Note: the PDK is modified. The flow below ran on IHP SG13G2 with a modified .lib file, in which the cells' delays, pin capacitances and power were randomly rescaled. The results are therefore not those of the original IHP SG13G2. The other PDK files (.lef, .gds, wire RC) are unchanged.

[config.mk]
export PLATFORM = ihp-sg13g2
export DESIGN_NAME = inst_prefetch_unit
export DESIGN_NICKNAME = d
export VERILOG_FILES = /design/src/rtl/ipf_pkg.sv /design/src/rtl/ipf_fifo.sv /design/src/rtl/inst_prefetch_unit.sv
export SDC_FILE = /design/constraint.sdc
export NUM_CORES = 1
export LEC_CHECK = 0
export ABC_AREA = 1
export BUFFER_PORTS_ARGS = -buffer_cell sg13g2_buf_2
export CAP_MARGIN = 20
export CORE_MARGIN = 20
export CORE_UTILIZATION = 60
export DETAILED_ROUTE_END_ITERATION = 7
export LIB_FILES = /design/modified/sg13g2_stdcell_typ_1p20V_25C.lib
export PLACE_DENSITY = 0.82
export REMOVE_ABC_BUFFERS = 1
export SLEW_MARGIN = 20
export SYNTH_ARGS = -nofsm -noshare
export SYNTH_HDL_FRONTEND = slang
export SYNTH_HIERARCHICAL = 1
export SYNTH_SLANG_ARGS = --single-unit
[constraint.sdc]
create_clock -name clk -period 1.9 [get_ports clk]
set_input_delay 0.19 -clock clk [delete_from_list [all_inputs] [get_ports clk]]
set_output_delay 0.19 -clock clk [all_outputs]
set_load 0.02 [all_outputs]
[src/rtl/ipf_pkg.sv]
// Shared types and defaults for the instruction prefetch unit.
// The optional perf counters are enabled with IPF_PERF_COUNTERS_EN.
package ipf_pkg;

   localparam int IPF_PC_W  = 7;
   localparam int IPF_DEPTH = 4;

   typedef enum logic {
      FETCH = 1'b0,
      HOLD  = 1'b1
   } ipf_state_t;

   // One buffered word as seen by decode, for the default address width.
   typedef struct packed {
      logic [31:0]         instr;
      logic [IPF_PC_W-1:0] pc_inc;
   } ipf_entry_t;

endpackage

[src/rtl/ipf_fifo.sv]
// Synchronous FIFO for assembled words: flush beats push/pop, head reads zero
// when empty, and count_nxt exposes the post-edge occupancy to the fetch control.
module ipf_fifo
   import ipf_pkg::*;
#(
   parameter int DEPTH = IPF_DEPTH,
   parameter int W     = $bits(ipf_entry_t)
) (
   input  logic                       clk,
   input  logic                       reset,
   input  logic                       push,
   input  logic                       pop,
   input  logic                       flush,
   input  logic [W-1:0]               wdata,
   output logic [W-1:0]               head,
   output logic [$clog2(DEPTH+1)-1:0] count,
   output logic [$clog2(DEPTH+1)-1:0] count_nxt
);

   localparam int CW = $clog2(DEPTH+1);
   localparam int AW = (DEPTH > 1) ? $clog2(DEPTH) : 1;

   logic [W-1:0]  mem [DEPTH];
   logic [AW-1:0] wr_ptr;
   logic [AW-1:0] rd_ptr;
   logic          do_push;
   logic          do_pop;

   // Overflowing pushes and empty pops are dropped rather than corrupting pointers.
   assign do_push = push && (count != CW'(DEPTH));
   assign do_pop  = pop && (count != '0);

   always_comb begin
      count_nxt = count;
      if (flush) begin
         count_nxt = '0;
      end else if (do_push && !do_pop) begin
         count_nxt = count + CW'(1);
      end else if (!do_push && do_pop) begin
         count_nxt = count - CW'(1);
      end
   end

   always_ff @(posedge clk) begin
      if (reset) begin
         wr_ptr <= '0;
         rd_ptr <= '0;
         count  <= '0;
      end else begin
         count <= count_nxt;
         if (flush) begin
            wr_ptr <= '0;
            rd_ptr <= '0;
         end else begin
            if (do_push) begin
               wr_ptr <= wr_ptr + AW'(1);
            end
            if (do_pop) begin
               rd_ptr <= rd_ptr + AW'(1);
            end
         end
      end
   end

   always_ff @(posedge clk) begin
      if (do_push && !flush) begin
         mem[wr_ptr] <= wdata;
      end
   end

   assign head = (count != '0) ? mem[rd_ptr] : '0;

endmodule

[src/rtl/inst_prefetch_unit.sv]
// Byte-serial instruction prefetch: assembles big-endian words into a FIFO for decode.
// Define IPF_PERF_COUNTERS_EN to add the perf_redirects / perf_starve counters.
module inst_prefetch_unit
   import ipf_pkg::*;
#(
   parameter int PC_W     = IPF_PC_W,
   parameter int DEPTH    = IPF_DEPTH,
   parameter int START_PC = 0
) (
   input  logic                       clk,
   input  logic                       reset,
   output logic                       imem_req,
   output logic [PC_W-1:0]            imem_addr,
   input  logic [7:0]                 imem_rdata,
   input  logic                       redirect_valid,
   input  logic [PC_W-1:0]            redirect_pc,
   output logic                       out_valid,
   input  logic                       out_ready,
   output logic [31:0]                out_instr,
   output logic [PC_W-1:0]            out_pc_inc,
   output logic [$clog2(DEPTH+1)-1:0] fifo_count
`ifdef IPF_PERF_COUNTERS_EN
   ,
   output logic [15:0]                perf_redirects,
   output logic [15:0]                perf_starve
`endif
);

   localparam int CW = $clog2(DEPTH+1);

   typedef struct packed {
      logic [31:0]     instr;
      logic [PC_W-1:0] pc_inc;
   } entry_t;

   ipf_state_t      state;
   ipf_state_t      state_n;
   logic            armed;
   logic [PC_W-1:0] fetch_pc;
   logic [PC_W-1:0] fetch_pc_n;
   logic [1:0]      byte_idx;
   logic [1:0]      byte_idx_n;
   logic            pending;
   logic            pending_n;
   logic [PC_W-1:0] word_pc;
   logic [23:0]     asm_reg;
   logic            resp_valid;
   logic            resp_last;
   logic            push;
   logic            pop;
   logic            room;
   logic [CW-1:0]   count_nxt;
   entry_t          wr_entry;
   entry_t          head_entry;

   // The response to the 4th byte completes the word; a redirect kills it.
   assign push = resp_last && !redirect_valid;
   assign pop  = out_valid && out_ready && !redirect_valid;

   assign wr_entry.instr  = {asm_reg, imem_rdata};
   assign wr_entry.pc_inc = word_pc + PC_W'(4);

   ipf_fifo #(
      .DEPTH (DEPTH),
      .W     ($bits(entry_t))
   ) u_fifo (
      .clk       (clk),
      .reset     (reset),
      .push      (push),
      .pop       (pop),
      .flush     (redirect_valid),
      .wdata     (wr_entry),
      .head      (head_entry),
      .count     (fifo_count),
      .count_nxt (count_nxt)
   );

   assign out_valid  = (fifo_count != '0);
   assign out_instr  = head_entry.instr;
   assign out_pc_inc = head_entry.pc_inc;

   // Nothing is requested in the first cycle after reset.
   assign imem_req = armed && (state == FETCH);

   always_comb begin
      fetch_pc_n = fetch_pc;
      byte_idx_n = byte_idx;
      pending_n  = pending;
      if (redirect_valid) begin
         fetch_pc_n = redirect_pc;
         byte_idx_n = '0;
         pending_n  = 1'b0;
      end else begin
         if (push) begin
            pending_n = 1'b0;
         end
         if (imem_req) begin
            if (byte_idx == 2'd0) begin
               pending_n = 1'b1;
            end
            if (byte_idx == 2'd3) begin
               fetch_pc_n = fetch_pc + PC_W'(4);
               byte_idx_n = '0;
            end else begin
               byte_idx_n = byte_idx + 2'd1;
            end
         end
      end
   end

   // A new word may start only if it and any unfinished word fit beside what is
   // already buffered; a pop in the same cycle is not credited.
   assign room    = (int'(count_nxt) + int'(pending_n)) < DEPTH;
   assign state_n = ((byte_idx_n != 2'd0) || room) ? FETCH : HOLD;

   always_ff @(posedge clk) begin
      if (reset) begin
         state      <= FETCH;
         armed      <= 1'b0;
         fetch_pc   <= PC_W'(START_PC);
         byte_idx   <= '0;
         pending    <= 1'b0;
         word_pc    <= '0;
         asm_reg    <= '0;
         resp_valid <= 1'b0;
         resp_last  <= 1'b0;
         imem_addr  <= '0;
      end else begin
         state      <= state_n;
         armed      <= 1'b1;
         fetch_pc   <= fetch_pc_n;
         byte_idx   <= byte_idx_n;
         pending    <= pending_n;
         resp_valid <= imem_req && !redirect_valid;
         resp_last  <= imem_req && (byte_idx == 2'd3) && !redirect_valid;
         imem_addr  <= (state_n == FETCH) ? (fetch_pc_n + PC_W'(byte_idx_n)) : '0;
         if (imem_req && (byte_idx == 2'd0)) begin
            word_pc <= fetch_pc;
         end
         if (resp_valid) begin
            asm_reg <= {asm_reg[15:0], imem_rdata};
         end
      end
   end

`ifdef IPF_PERF_COUNTERS_EN
   always_ff @(posedge clk) begin
      if (reset) begin
         perf_redirects <= '0;
         perf_starve    <= '0;
      end else begin
         if (redirect_valid && (perf_redirects != 16'hFFFF)) begin
            perf_redirects <= perf_redirects + 16'd1;
         end
         if (!out_valid && out_ready && (perf_starve != 16'hFFFF)) begin
            perf_starve <= perf_starve + 16'd1;
         end
      end
   end
`endif

endmodule

[ihp-sg13g2_excerpts/config.mk]
# Some lines of ihp-sg13g2/config.mk
# A value set with ?= is a default, which the design's own settings replace.
export DONT_USE_CELLS += \
sg13g2_lgcp_1 \
sg13g2_sighold \
sg13g2_slgcp_1 \
sg13g2_dfrbp_2
export MIN_ROUTING_LAYER    ?= Metal2
export MAX_ROUTING_LAYER    ?= Metal5
[ihp-sg13g2_excerpts/tech.lef]
# Some lines of ihp-sg13g2/lef/sg13g2_tech.lef
LAYER Metal2
  TYPE ROUTING ;
  DIRECTION VERTICAL ;
  PITCH 0.48 ;
  WIDTH 0.20 ;
END Metal2
LAYER Metal3
  TYPE ROUTING ;
  DIRECTION HORIZONTAL ;
  PITCH 0.42 ;
  WIDTH 0.20 ;
END Metal3
LAYER Metal4
  TYPE ROUTING ;
  DIRECTION VERTICAL ;
  PITCH 0.48 ;
  WIDTH 0.20 ;
END Metal4
LAYER Metal5
  TYPE ROUTING ;
  DIRECTION HORIZONTAL ;
  PITCH 0.42 ;
  WIDTH 0.20 ;
END Metal5
# Some lines of ihp-sg13g2/lef/sg13g2_stdcell.lef
SITE CoreSite
  CLASS CORE ;
  SIZE 0.48 BY 3.78 ;
END CoreSite
[ihp-sg13g2_excerpts/setRC.tcl]
# Some lines of ihp-sg13g2/setRC.tcl
# kohm/um and pF/um, for estimates until the routed wires are extracted.
set_layer_rc -layer Metal2 -resistance 2.53519E-03 -capacitance 1.69121E-04
set_layer_rc -layer Metal3 -resistance 1.54329E-03 -capacitance 1.82832E-04
set_layer_rc -layer Metal4 -resistance 6.31424E-04 -capacitance 1.66454E-04
set_layer_rc -layer Metal5 -resistance 6.84051E-04 -capacitance 8.57431E-05
set_wire_rc -signal -resistance 2.07259E-03 -capacitance 1.73072E-04
set_wire_rc -clock -resistance 2.48603E-03 -capacitance 1.44812E-04
[ihp-sg13g2_excerpts/modified/cells.lib]
/* modified .lib: these are not the original PDK's values */
/* An excerpt, not the whole library; the values are the modified ones that the flow read. It holds,
   for a selection of cell families, the type with the most total area after synthesis. Some cells
   of the worst setup path after layout are included. Some of that path's arcs have their delay
   table, with only the index points near the path's slews and loads. Where several tables fit an
   arc's edges, the slowest sets its delay; tables that set no delay on this path are left out.
   Further tables are examples, with their first few index points only. Everything else is left out.
   */
/* /design/modified/sg13g2_stdcell_typ_1p20V_25C.lib (modified) */
library (sg13g2_stdcell_typ_1p20V_25C) {
  delay_model : table_lookup;
  capacitive_load_unit (1,pf);
  leakage_power_unit : "1pW";
  time_unit : "1ns";
  voltage_unit : "1V";
  nom_voltage : 1.2;
  power_lut_template (POWER_7x7ds1) {
    variable_1 : input_transition_time;
    variable_2 : total_output_net_capacitance;
  }
  lu_table_template (TIMING_DELAY_7x7ds1) {
    variable_1 : input_net_transition;
    variable_2 : total_output_net_capacitance;
  }
  power_lut_template (passive_POWER_7x1ds1) {
    variable_1 : input_transition_time;
  }
  cell (sg13g2_a21oi_1) {
    area : 9.072;
    cell_leakage_power : 132.793;
    pin (Y) {
      direction : "output";
      function : "!((A1*A2)+B1)";
      max_capacitance : 0.3;
      timing () {
        related_pin : "A1";
        timing_sense : negative_unate;
        timing_type : combinational;
        cell_fall (TIMING_DELAY_7x7ds1) {
          index_1 ("0.0186, 0.0966, 0.174");
          index_2 ("0.001, 0.0234");
          values ( \
            "0.0355385, 0.120849", \
            "0.0617693, 0.158658", \
            "0.0781797, 0.191912" \
          );
        }
      }
      internal_power () {
        related_pin : "B1";
        rise_power (POWER_7x7ds1) {
          index_1 ("0.0186, 0.0966, 0.174");
          index_2 ("0.001, 0.0234, 0.039");
          values ( \
            "0.00251345, 0.00301494, 0.00296867", \
            "0.00244683, 0.00273601, 0.00278984", \
            "0.00261942, 0.00265021, 0.0027169" \
          );
        }
      }
    }
    pin (A1) {
      direction : "input";
      capacitance : 0.00265225;
      rise_capacitance : 0.00262761;
      fall_capacitance : 0.00267689;
    }
    pin (A2) {
      direction : "input";
      capacitance : 0.00268355;
      rise_capacitance : 0.00272432;
      fall_capacitance : 0.00264278;
    }
    pin (B1) {
      direction : "input";
      capacitance : 0.0025329;
      rise_capacitance : 0.00259494;
      fall_capacitance : 0.00247086;
    }
  }
  cell (sg13g2_and3_1) {
    area : 12.7008;
    cell_leakage_power : 258.125;
    pin (X) {
      direction : "output";
      function : "(A*B*C)";
      max_capacitance : 0.3;
      timing () {
        related_pin : "A";
        timing_sense : positive_unate;
        timing_type : combinational;
        cell_rise (TIMING_DELAY_7x7ds1) {
          index_1 ("0.0186, 0.0966, 0.174");
          index_2 ("0.001, 0.0234, 0.039");
          values ( \
            "0.0925974, 0.170473, 0.215755", \
            "0.125351, 0.203753, 0.249331", \
            "0.149194, 0.229177, 0.274778" \
          );
        }
      }
    }
    pin (A) {
      direction : "input";
      capacitance : 0.00251036;
      rise_capacitance : 0.00250331;
      fall_capacitance : 0.0025174;
    }
    pin (B) {
      direction : "input";
      capacitance : 0.00248927;
      rise_capacitance : 0.00253096;
      fall_capacitance : 0.00244757;
    }
    pin (C) {
      direction : "input";
      capacitance : 0.00249726;
      rise_capacitance : 0.00255084;
      fall_capacitance : 0.00244367;
    }
  }
  cell (sg13g2_buf_1) {
    area : 7.2576;
    pin (X) {
      direction : "output";
      function : "A";
      max_capacitance : 0.3;
      timing () {
        related_pin : "A";
        timing_sense : positive_unate;
        timing_type : combinational;
        cell_rise (TIMING_DELAY_7x7ds1) {
          index_1 ("0.0186, 0.0966, 0.174");
          index_2 ("0.0234, 0.039");
          values ( \
            "0.119928, 0.165247", \
            "0.155197, 0.20059", \
            "0.17761, 0.222917" \
          );
        }
      }
    }
    pin (A) {
      direction : "input";
      capacitance : 0.00255763;
      rise_capacitance : 0.00259078;
      fall_capacitance : 0.00252448;
    }
  }
  cell (sg13g2_buf_16) {
    area : 45.36;
    cell_leakage_power : 1551.64;
    pin (X) {
      direction : "output";
      function : "A";
      max_capacitance : 4.8;
    }
    pin (A) {
      direction : "input";
      capacitance : 0.0192664;
      rise_capacitance : 0.0195895;
      fall_capacitance : 0.0189433;
    }
  }
  cell (sg13g2_buf_2) {
    area : 9.072;
    pin (X) {
      direction : "output";
      function : "A";
      max_capacitance : 0.6;
      timing () {
        related_pin : "A";
        timing_sense : positive_unate;
        timing_type : combinational;
        cell_rise (TIMING_DELAY_7x7ds1) {
          index_1 ("0.0966, 0.174, 0.3294");
          index_2 ("0.001, 0.0468, 0.078");
          values ( \
            "0.0972487, 0.171312, 0.216778", \
            "0.122442, 0.198046, 0.243582", \
            "0.158904, 0.238906, 0.2837" \
          );
        }
        cell_fall (TIMING_DELAY_7x7ds1) {
          index_1 ("0.0186, 0.0966");
          index_2 ("0.001, 0.0468");
          values ( \
            "0.0634896, 0.127471", \
            "0.101222, 0.166555" \
          );
        }
      }
    }
    pin (A) {
      direction : "input";
      capacitance : 0.00295976;
      rise_capacitance : 0.00300919;
      fall_capacitance : 0.00291034;
    }
  }
  cell (sg13g2_dfrbpq_1) {
    area : 48.9888;
    cell_leakage_power : 842.351;
    pin (Q) {
      direction : "output";
      function : "IQ";
      max_capacitance : 0.3;
      timing () {
        related_pin : "CLK";
        timing_sense : non_unate;
        timing_type : rising_edge;
        cell_fall (TIMING_DELAY_7x7ds1) {
          index_1 ("0.0186, 0.0966");
          index_2 ("0.001, 0.0234");
          values ( \
            "0.21137, 0.286492", \
            "0.262895, 0.338189" \
          );
        }
      }
    }
    pin (CLK) {
      direction : "input";
      capacitance : 0.00274198;
      rise_capacitance : 0.00293966;
      fall_capacitance : 0.00251136;
      internal_power () {
        rise_power (passive_POWER_7x1ds1) {
          index_1 ("0.0186, 0.0966");
          values ( \
            "0.0122619, 0.0118332" \
          );
        }
      }
    }
    pin (D) {
      direction : "input";
      capacitance : 0.00140542;
      rise_capacitance : 0.00139543;
      fall_capacitance : 0.00141542;
    }
    pin (RESET_B) {
      direction : "input";
      capacitance : 0.00503579;
      rise_capacitance : 0.00504562;
      fall_capacitance : 0.0050276;
    }
    ff (IQ,IQN) {
      clear : "RESET_B'";
      clocked_on : "CLK";
      next_state : "D";
    }
  }
  cell (sg13g2_inv_1) {
    area : 5.4432;
    cell_leakage_power : 70.5636;
    pin (Y) {
      direction : "output";
      function : "!(A)";
      max_capacitance : 0.3;
      timing () {
        related_pin : "A";
        timing_sense : negative_unate;
        timing_type : combinational;
        cell_rise (TIMING_DELAY_7x7ds1) {
          index_1 ("0.0186, 0.0966");
          index_2 ("0.001, 0.0234");
          values ( \
            "0.0283793, 0.117158", \
            "0.0549701, 0.175783" \
          );
        }
      }
    }
    pin (A) {
      direction : "input";
      capacitance : 0.00232263;
      rise_capacitance : 0.00236455;
      fall_capacitance : 0.00228073;
    }
  }
  cell (sg13g2_nand2_1) {
    area : 7.2576;
    cell_leakage_power : 112.931;
    pin (Y) {
      direction : "output";
      function : "!(A*B)";
      max_capacitance : 0.3;
      timing () {
        related_pin : "A";
        timing_sense : negative_unate;
        timing_type : combinational;
        cell_rise (TIMING_DELAY_7x7ds1) {
          index_1 ("0.0186, 0.0966, 0.174");
          index_2 ("0.001, 0.0234, 0.039");
          values ( \
            "0.0204462, 0.0781743, 0.117086", \
            "0.039335, 0.116562, 0.156862", \
            "0.0487614, 0.146977, 0.192091" \
          );
        }
      }
    }
    pin (A) {
      direction : "input";
      capacitance : 0.0026262;
      rise_capacitance : 0.00266415;
      fall_capacitance : 0.00258824;
    }
    pin (B) {
      direction : "input";
      capacitance : 0.00271009;
      rise_capacitance : 0.00281739;
      fall_capacitance : 0.00260278;
    }
  }
  cell (sg13g2_nor2_1) {
    area : 7.2576;
    cell_leakage_power : 106.142;
    pin (Y) {
      direction : "output";
      function : "!(A+B)";
      max_capacitance : 0.3;
      timing () {
        related_pin : "A";
        timing_sense : negative_unate;
        timing_type : combinational;
        cell_rise (TIMING_DELAY_7x7ds1) {
          index_1 ("0.0186, 0.0966, 0.174");
          index_2 ("0.001, 0.0234");
          values ( \
            "0.0536933, 0.221334", \
            "0.0839816, 0.261171", \
            "0.100439, 0.295931" \
          );
        }
      }
    }
    pin (A) {
      direction : "input";
      capacitance : 0.00273661;
      rise_capacitance : 0.00271096;
      fall_capacitance : 0.00276226;
    }
    pin (B) {
      direction : "input";
      capacitance : 0.00262715;
      rise_capacitance : 0.00269349;
      fall_capacitance : 0.00256081;
    }
  }
  cell (sg13g2_o21ai_1) {
    area : 9.072;
    cell_leakage_power : 122.841;
    pin (Y) {
      direction : "output";
      function : "!((A1+A2)*B1)";
      max_capacitance : 0.3;
      timing () {
        related_pin : "B1";
        timing_sense : negative_unate;
        timing_type : combinational;
        when : "(!A1 * A2)";
        cell_rise (TIMING_DELAY_7x7ds1) {
          index_1 ("0.0186, 0.0966, 0.174");
          index_2 ("0.001, 0.0234");
          values ( \
            "0.0319778, 0.126713", \
            "0.0609902, 0.179652", \
            "0.076265, 0.223809" \
          );
        }
      }
      internal_power () {
        related_pin : "B1";
        rise_power (POWER_7x7ds1) {
          index_1 ("0.0186, 0.0966");
          index_2 ("0.001, 0.0234");
          values ( \
            "0.00177792, 0.00231708", \
            "0.00161691, 0.00206929" \
          );
        }
      }
    }
    pin (A1) {
      direction : "input";
      capacitance : 0.0032704;
      rise_capacitance : 0.00336025;
      fall_capacitance : 0.00318055;
    }
    pin (A2) {
      direction : "input";
      capacitance : 0.00324038;
      rise_capacitance : 0.00342171;
      fall_capacitance : 0.00305905;
    }
    pin (B1) {
      direction : "input";
      capacitance : 0.00311334;
      rise_capacitance : 0.00320063;
      fall_capacitance : 0.00302605;
    }
  }
  cell (sg13g2_tiehi) {
    area : 7.2576;
    cell_leakage_power : 108.003;
    pin (L_HI) {
      direction : "output";
      function : "1";
    }
  }
  cell (sg13g2_xnor2_1) {
    area : 14.5152;
    cell_leakage_power : 169.447;
    pin (Y) {
      direction : "output";
      function : "!(A^B)";
      max_capacitance : 0.3;
      timing () {
        related_pin : "A";
        timing_sense : non_unate;
        timing_type : combinational;
        cell_rise (TIMING_DELAY_7x7ds1) {
          index_1 ("0.0186, 0.0966, 0.174");
          index_2 ("0.001, 0.0234");
          values ( \
            "0.0625555, 0.214377", \
            "0.0942285, 0.25137", \
            "0.113904, 0.283322" \
          );
        }
      }
    }
    pin (A) {
      direction : "input";
      capacitance : 0.00505961;
      rise_capacitance : 0.00508948;
      fall_capacitance : 0.00502974;
    }
    pin (B) {
      direction : "input";
      capacitance : 0.00457948;
      rise_capacitance : 0.00459865;
      fall_capacitance : 0.00456031;
    }
  }
}
# results with the modified .lib
# == After elaboration in Yosys (flattened, before gate mapping) ==
# Memory sizes are Yosys's and may differ from the RTL's. A register that Yosys moved wholly into a read port is not among the register bits.
# Index checks and enable logic that the tools add are counted.
# word_totals
regBits,59
mem_count,1
ramBits,156
# memory_table
memory,words,width,rd,rd_clocked_by_memory_dff,write_ports,line_no,text
u_fifo.mem,4,39,1,1,1,ipf_fifo.sv:23,logic [W-1:0] mem [DEPTH];
# classes
n_eq_ne,2
add_sub_neg,9
muxes,20
n_bitwise,2
magnitude_cmp,1
n_reduce_logical,22
# op_table
cell,n
two-way mux 39 bit,1
two-way mux 7 bit,3
"adder 7 x 3 -> 7 bit, second input constant",2
logical AND 1 bit,13
two-way mux 2 bit,5
two-way mux 3 bit,3
two-way mux 1 bit,8
adder 7 x 2 -> 7 bit,1
"adder 2 x 1 -> 2 bit, second input constant",3
adder 3 x 1 -> 4 bit,1
"< comparator 4 x 3 -> 1 bit, second input constant",1
OR reduction 2 bit,2
"adder 3 x 1 -> 3 bit, second input constant",1
logical NOT 1 bit,3
"inequality test 3 bit, second input constant",1
nonzero test 3 bit,1
"subtractor 3 x 1 -> 3 bit, second input constant",1
"equality test 2 bit, second input constant",1
logical NOT 2 bit,1
NOT 1 bit,2
nonzero test 2 bit,1
logical OR 1 bit,1

# == Logic depth before layout (Yosys ltp) ==
# logic_depth
depth_word,13
mapped_depth,17
ltp_nobuf,17

# == Cells and area by module ==
# Netlist, hierarchy kept.
# modules_own_cells
mod,seq_area_each_um2,cells_each,instances,area_per_inst_um2
ipf_fifo,8083.2,920,1,14495.2
inst_prefetch_unit,2547.4,261,1,4320.1

# == Least setup slack after synthesis ==
# No wires, ideal clock.
# synth_timing
path_type,register -> register
startpoint,reg u_fifo.count[0]
endpoint,reg imem_addr[0]
setup_ns,0.161
arrival_ns,1.590
required_time_ns,1.739
stages_incl_launch_ff,17
path_slack_ns,0.149
path_cell_list,dfrbpq_1 > nor3_1 > inv_1 > and3_1 > inv_1 > a21oi_1 > nand3_1 > nand3_1 > nand3_1 > inv_1 > nand4_1 > nand2b_1 > nand3_1 > nand2_1 > inv_1 > nand3_1 > inv_1
# synth_via
elab_chain_cells,13
elab_cells_between_ends,20
cone_classes,add/sub (3); order compare (1); eq/ne (1); mux (3); bitwise (1); reduce/logical (11)
# synth_rtl
item,line_no,text
from (decl),ipf_fifo.sv:16,"output logic [$clog2(DEPTH+1)-1:0] count,"
from (signal assigned),ipf_fifo.sv:50,count <= count_nxt;
nonzero test 3 bit (*),inst_prefetch_unit.sv:78,assign out_valid = (fifo_count != '0);
via out_valid,inst_prefetch_unit.sv:17,"output logic out_valid,"
logical AND 1 bit (*) (2 in a row),inst_prefetch_unit.sv:58,assign pop = out_valid && out_ready && !redirect_valid;
via pop,inst_prefetch_unit.sv:50,logic pop;
logical AND 1 bit (*),ipf_fifo.sv:31,assign do_pop = pop && (count != '0);
logical AND 1 bit or logical NOT 1 bit (tied branches),"ipf_fifo.sv:39, ipf_fifo.sv:37",
two-way mux 3 bit or logical AND 1 bit (tied branches),"ipf_fifo.sv:39, ipf_fifo.sv:37",
two-way mux 3 bit (*),ipf_fifo.sv:37,end else if (do_push && !do_pop) begin
two-way mux 3 bit (*),ipf_fifo.sv:35,if (flush) begin
via count_nxt[1],inst_prefetch_unit.sv:52,logic [CW-1:0] count_nxt;
adder 3 x 1 -> 4 bit (*),inst_prefetch_unit.sv:113,assign room = (int'(count_nxt) + int'(pending_n)) < DEPTH;
< comparator 4 x 3 -> 1 bit (*),inst_prefetch_unit.sv:113,
logical OR 1 bit (*),inst_prefetch_unit.sv:114,assign state_n = ((byte_idx_n != 2'd0) || room) ? FETCH : HOLD;
NOT 1 bit (no line) (*),--,
OR reduction 2 bit (no line) (*),--,
to (signal assigned),inst_prefetch_unit.sv:136,imem_addr <= (state_n == FETCH) ? (fetch_pc_n + PC_W'(byte_idx_n)) : '0;
to (decl),inst_prefetch_unit.sv:13,"output logic [PC_W-1:0] imem_addr,"
# Mark *: on every way through the listed nets, which the timed path passes. The rest lies on a longest branch.
# A chain may end at the register's enable or synchronous reset.

# == Use of the excerpt's cells after synthesis ==
# synth_cell_usage
cell_type,n,area_um2
dfrbpq_1,217,10630.6
o21ai_1,190,1723.7
a21oi_1,158,1433.4
nand2_1,154,1117.7
inv_1,135,734.8
nor2_1,59,428.2
buf_16,7,317.5
buf_1,37,268.5
buf_2,26,235.9
xnor2_1,4,58.1
and3_1,2,25.4
tiehi,2,14.5
other types (16),190,1827.1
total,1181,18815.3

# == Slew, load and delay along the final worst setup path ==
# With extracted wires. A load is pins plus wire; the timer also models wire resistance, so a delay can differ from the table's value at that load.
# layout_launch
path_type,register -> output
launch_clock_arrival_ns,0.3243
# layout_arcs
cell_type,pins,edges,wire_delay_in_ns,input_transition_ns,output_load_pF,arc_delay_ns,t_out_ns
dfrbpq_1,CLK to Q,rise to fall,0.0000,0.0268,0.0136,0.2590,0.5833
inv_1,A to Y,fall to rise,0.0003,0.0685,0.0137,0.1074,0.6910
buf_2,A to X,rise to rise,0.0000,0.0970,0.0340,0.1503,0.8413
buf_1,A to X,rise to rise,0.0009,0.0826,0.0304,0.1691,1.0114
buf_1,A to X,rise to rise,0.0004,0.1351,0.0316,0.1901,1.2019
a21oi_1,A1 to Y,rise to fall,0.0002,0.1403,0.0037,0.0838,1.2859
o21ai_1,B1 to Y,fall to rise,0.0000,0.0557,0.0032,0.0561,1.3420
a21oi_1,A1 to Y,rise to fall,0.0000,0.0900,0.0092,0.0944,1.4364
buf_2,A to X,fall to fall,0.0001,0.0713,0.0234,0.1204,1.5570
# layout_capture
arrival_ns,1.5574
required_time_ns,1.7100
path_slack_ns,0.1526

# results with the modified .lib
==> results by group <==
Clock tree
  – CTS tree: built
  – Buffer type at the clock tree root: buf_8
  – Clock Tree Buf Depth: 3
  – Cts bufs inserted: 33
  – Worst skew pair latency: 0.33 ns
  – Clk slew on worst S/H paths: 0.03 ns
  – H-tree depth: 2
  – # clock sinks: ~220

Setup path
  – WP data required: 1.71 ns
  – Worst Setup Start Kind: flop
  – Highest net fanout along the worst path: 7
  – Critical path class: flop to primary output
  – Critical Path Sink Type: primary output
  – Slowest-stage cell, CP: dfrbpq_1
  – CP peak stage delay: 0.26 ns
  – Crit path DAT: 1.56 ns
  – CP cell instances: inv_1 -> buf_2 -> buf_1 -> buf_1 -> a21oi_1 -> o21ai_1 -> a21oi_1 -> buf_2

Synthesis
  – Syn Inst Count: around 1200
  – Top_reg_cell synth: dfrbpq_1
  – Seq/Total Area, Yosys: 56.5%
  – Mean area per synthesized cell: 15.9 um^2
  – Seq cells post-synth: approximately 220
  – Total number of yosys warnings: 4
  – Distinct cells, synth: 28
  – Cell area after synthesis: between 0.015 and 0.02 mm^2

Layout
  – Design area: 0.0224 mm^2
  – Final core utilization: 73.0%
  – Most frequent cells in the layout: tiehi, dfrbpq_1, o21ai_1
  – Nets: 1562
  – Layout area overhead: 19.2%
  – Fillers: 1378
  – Antenna diode count: 0
  – Layout cell share with drive strength beyond 1: 9.20%
  – Commonest non-fill, non-tap cell in the layout: tiehi
  – Max FFs per register: 156

Drt
  – # DRC: 0
  – Vias per inst: 5.38
  – WL Metal2: roughly 18000 um
  – ANT nets after route: 0
  – Metal3 wire len: between 10000 and 15000 um
  – Routed WL: 32700 um
  – 1st-iter DRT viols: 378
  – DRT Pass-1 Iters: 5
  – DR WL Metal4: ~1100 um
  – Overall via count from detail_route: 8308
  – DR WL/cell: ~21 um

Timing
  – Hold Fails Final Rpt: 0
  – Clock Skews: 0.0103 ns
  – Max-fanout violation count: 0
  – Setup TNS Final: 0 ns
  – Final setup fails: 0
  – Tmin final: 1.75 ns
  – Fin crit share: around nine tenths
  – Final Max Slew Viols: 0
  – Setup ws final: around 0.15 ns
  – Max frequency: around 0.57 GHz
  – WHS: about 0.067 ns
  – Worst Tran Pin Value: roughly 0.29 ns
  – Slew margin rel.: 88.6%

Power and ir drop
  – Maximum VDD drop: 7140 uV
  – Power Density: 541 mW/mm^2
  – P_leak: 1070 nW

Place
  – Placed inst area: 0.0210 mm^2
  – Pre-CTS WS: 0.0859 ns
  – GP Congestion: 0.512
  – IO Port Bufs: 69
  – Final HPWL DP: 25500 um

Global routing
  – Metal2 GRT Util: 23.4%
  – GR Util Metal4: 0.196%
  – GRT Max-Usage Layer: Metal2
  – Initial antenna violation count: 0
  – Overflow left after global routing: 0
  – Vias in the first global route: between 8000 and 9000
  – Metal3 Usage GRT: 14.0%
  – GRT Total Usage: 9.13%
  – Largest net degree at the start of global routing: 9
  – First-pass GRT wire length: 52200 um

Min path
  – Worst min path class: input port to flop

Outcome
  – Status: finished, final reports clean

Run
  – Maxcap violations: 0

Floorplanning
  – Die height: 217 um
  – Tap cell count: 0
  – CORE AREA: 0.0307 mm^2
  – Rows: 46
  – Die X-Extent: 217 um
  – Die ar.: 0.0471 mm^2
  – Initial Util: 61.3%
  – Top-Level Pins: 70
where the power goes:
| group | internal, mW | switching (mW) |
|---|---|---|
| logic | 0.0792 | 0.165 |
| clock network | 3.74 | 1.31 |
| registers | 6.81 | 0.0271 |
| total | 10.6 | 1.50 |
cell usage after synthesis, types with 7 or more instances:
master,number,share of area [%]
nor2_1,59,2.3
o21ai_1,190,9.2
dfrbpq_1,217,56
nand3_1,60,2.9
nand2_1,154,5.9
a21oi_1,158,7.6
buf_1,37,1.4
inv_1,135,3.9
nand2b_1,88,4.2
nor3_1,10,0.48
buf_4,8,0.62
buf_2,26,1.3
buf_16,7,1.7
layout make-up:
cell class	instances	area [um^2]	share of cell area, %
repair buffers	190	1550	6.92
flip-flops and latches	217	10600	47.4
tie cells	217	1570	7.02
inverters	138	771	3.44
multi-input cells	746	6480	28.9
clock inverters	1	18.1	0.0809
clock buffers	34	1400	6.23
critical path: cells and delay by family, from the launching register on:
kind            cells  cell delay [ns]
buf+inv             5             0.74
flops               1             0.26
compound gates      3             0.23
logic make-up after synthesis:
kind of cell / share of synthesized area (%)
and+or+nand+nor: 16.9
AOI/OAI and AO/OA: 17.0
DFF: 56.5
buffers and inverters: 9.08
xor gates and xnor gates: 0.463
other: 0.0771
path summary, 6_finish.rpt:
path                                   startpoint                 to  slack (ns)  cells after the start
worst max-delay path                         flop       out_instr[6]        0.15                      8
worst min-delay path               redirect_pc[3]        fetch_pc[3]        0.07                      3
worst max register to register    u_fifo/count[0]       imem_addr[2]        0.19                     16
worst min register to register  u_fifo/mem[1][29]  u_fifo/mem[1][29]        0.37                      2
through the flow:
stage	instances	power (mW)
6_report	1543	12.1
5_1_grt	1543	12.4
4_1_cts	1543	12.2
3_5_place_dp	1508	7.13
3_3_place_gp	1508	7.12
2_1_floorplan	1318	7.04
metal layers:
| metal | share of wire (%) | up-vias |
|---|---|---|
| Metal1 | - | 4543 |
| Metal2 | 55 | 3588 |
| Metal3 | 42 | 177 |
| Metal4 | 3.4 | 0 |
| Metal5 | 0 | - |
repair_timing:
| item | 4_1_cts | 5_1_grt |
|---|---|---|
| hold buffers | 0 | 0 |
| endpoints found under the setup margin | 1 | 23 |
| setup buffers | 0 | 0 |
| gates cloned | 0 | 0 |
| resized for setup | 1 | 12 |
Power figures use the tool's default switching activity.
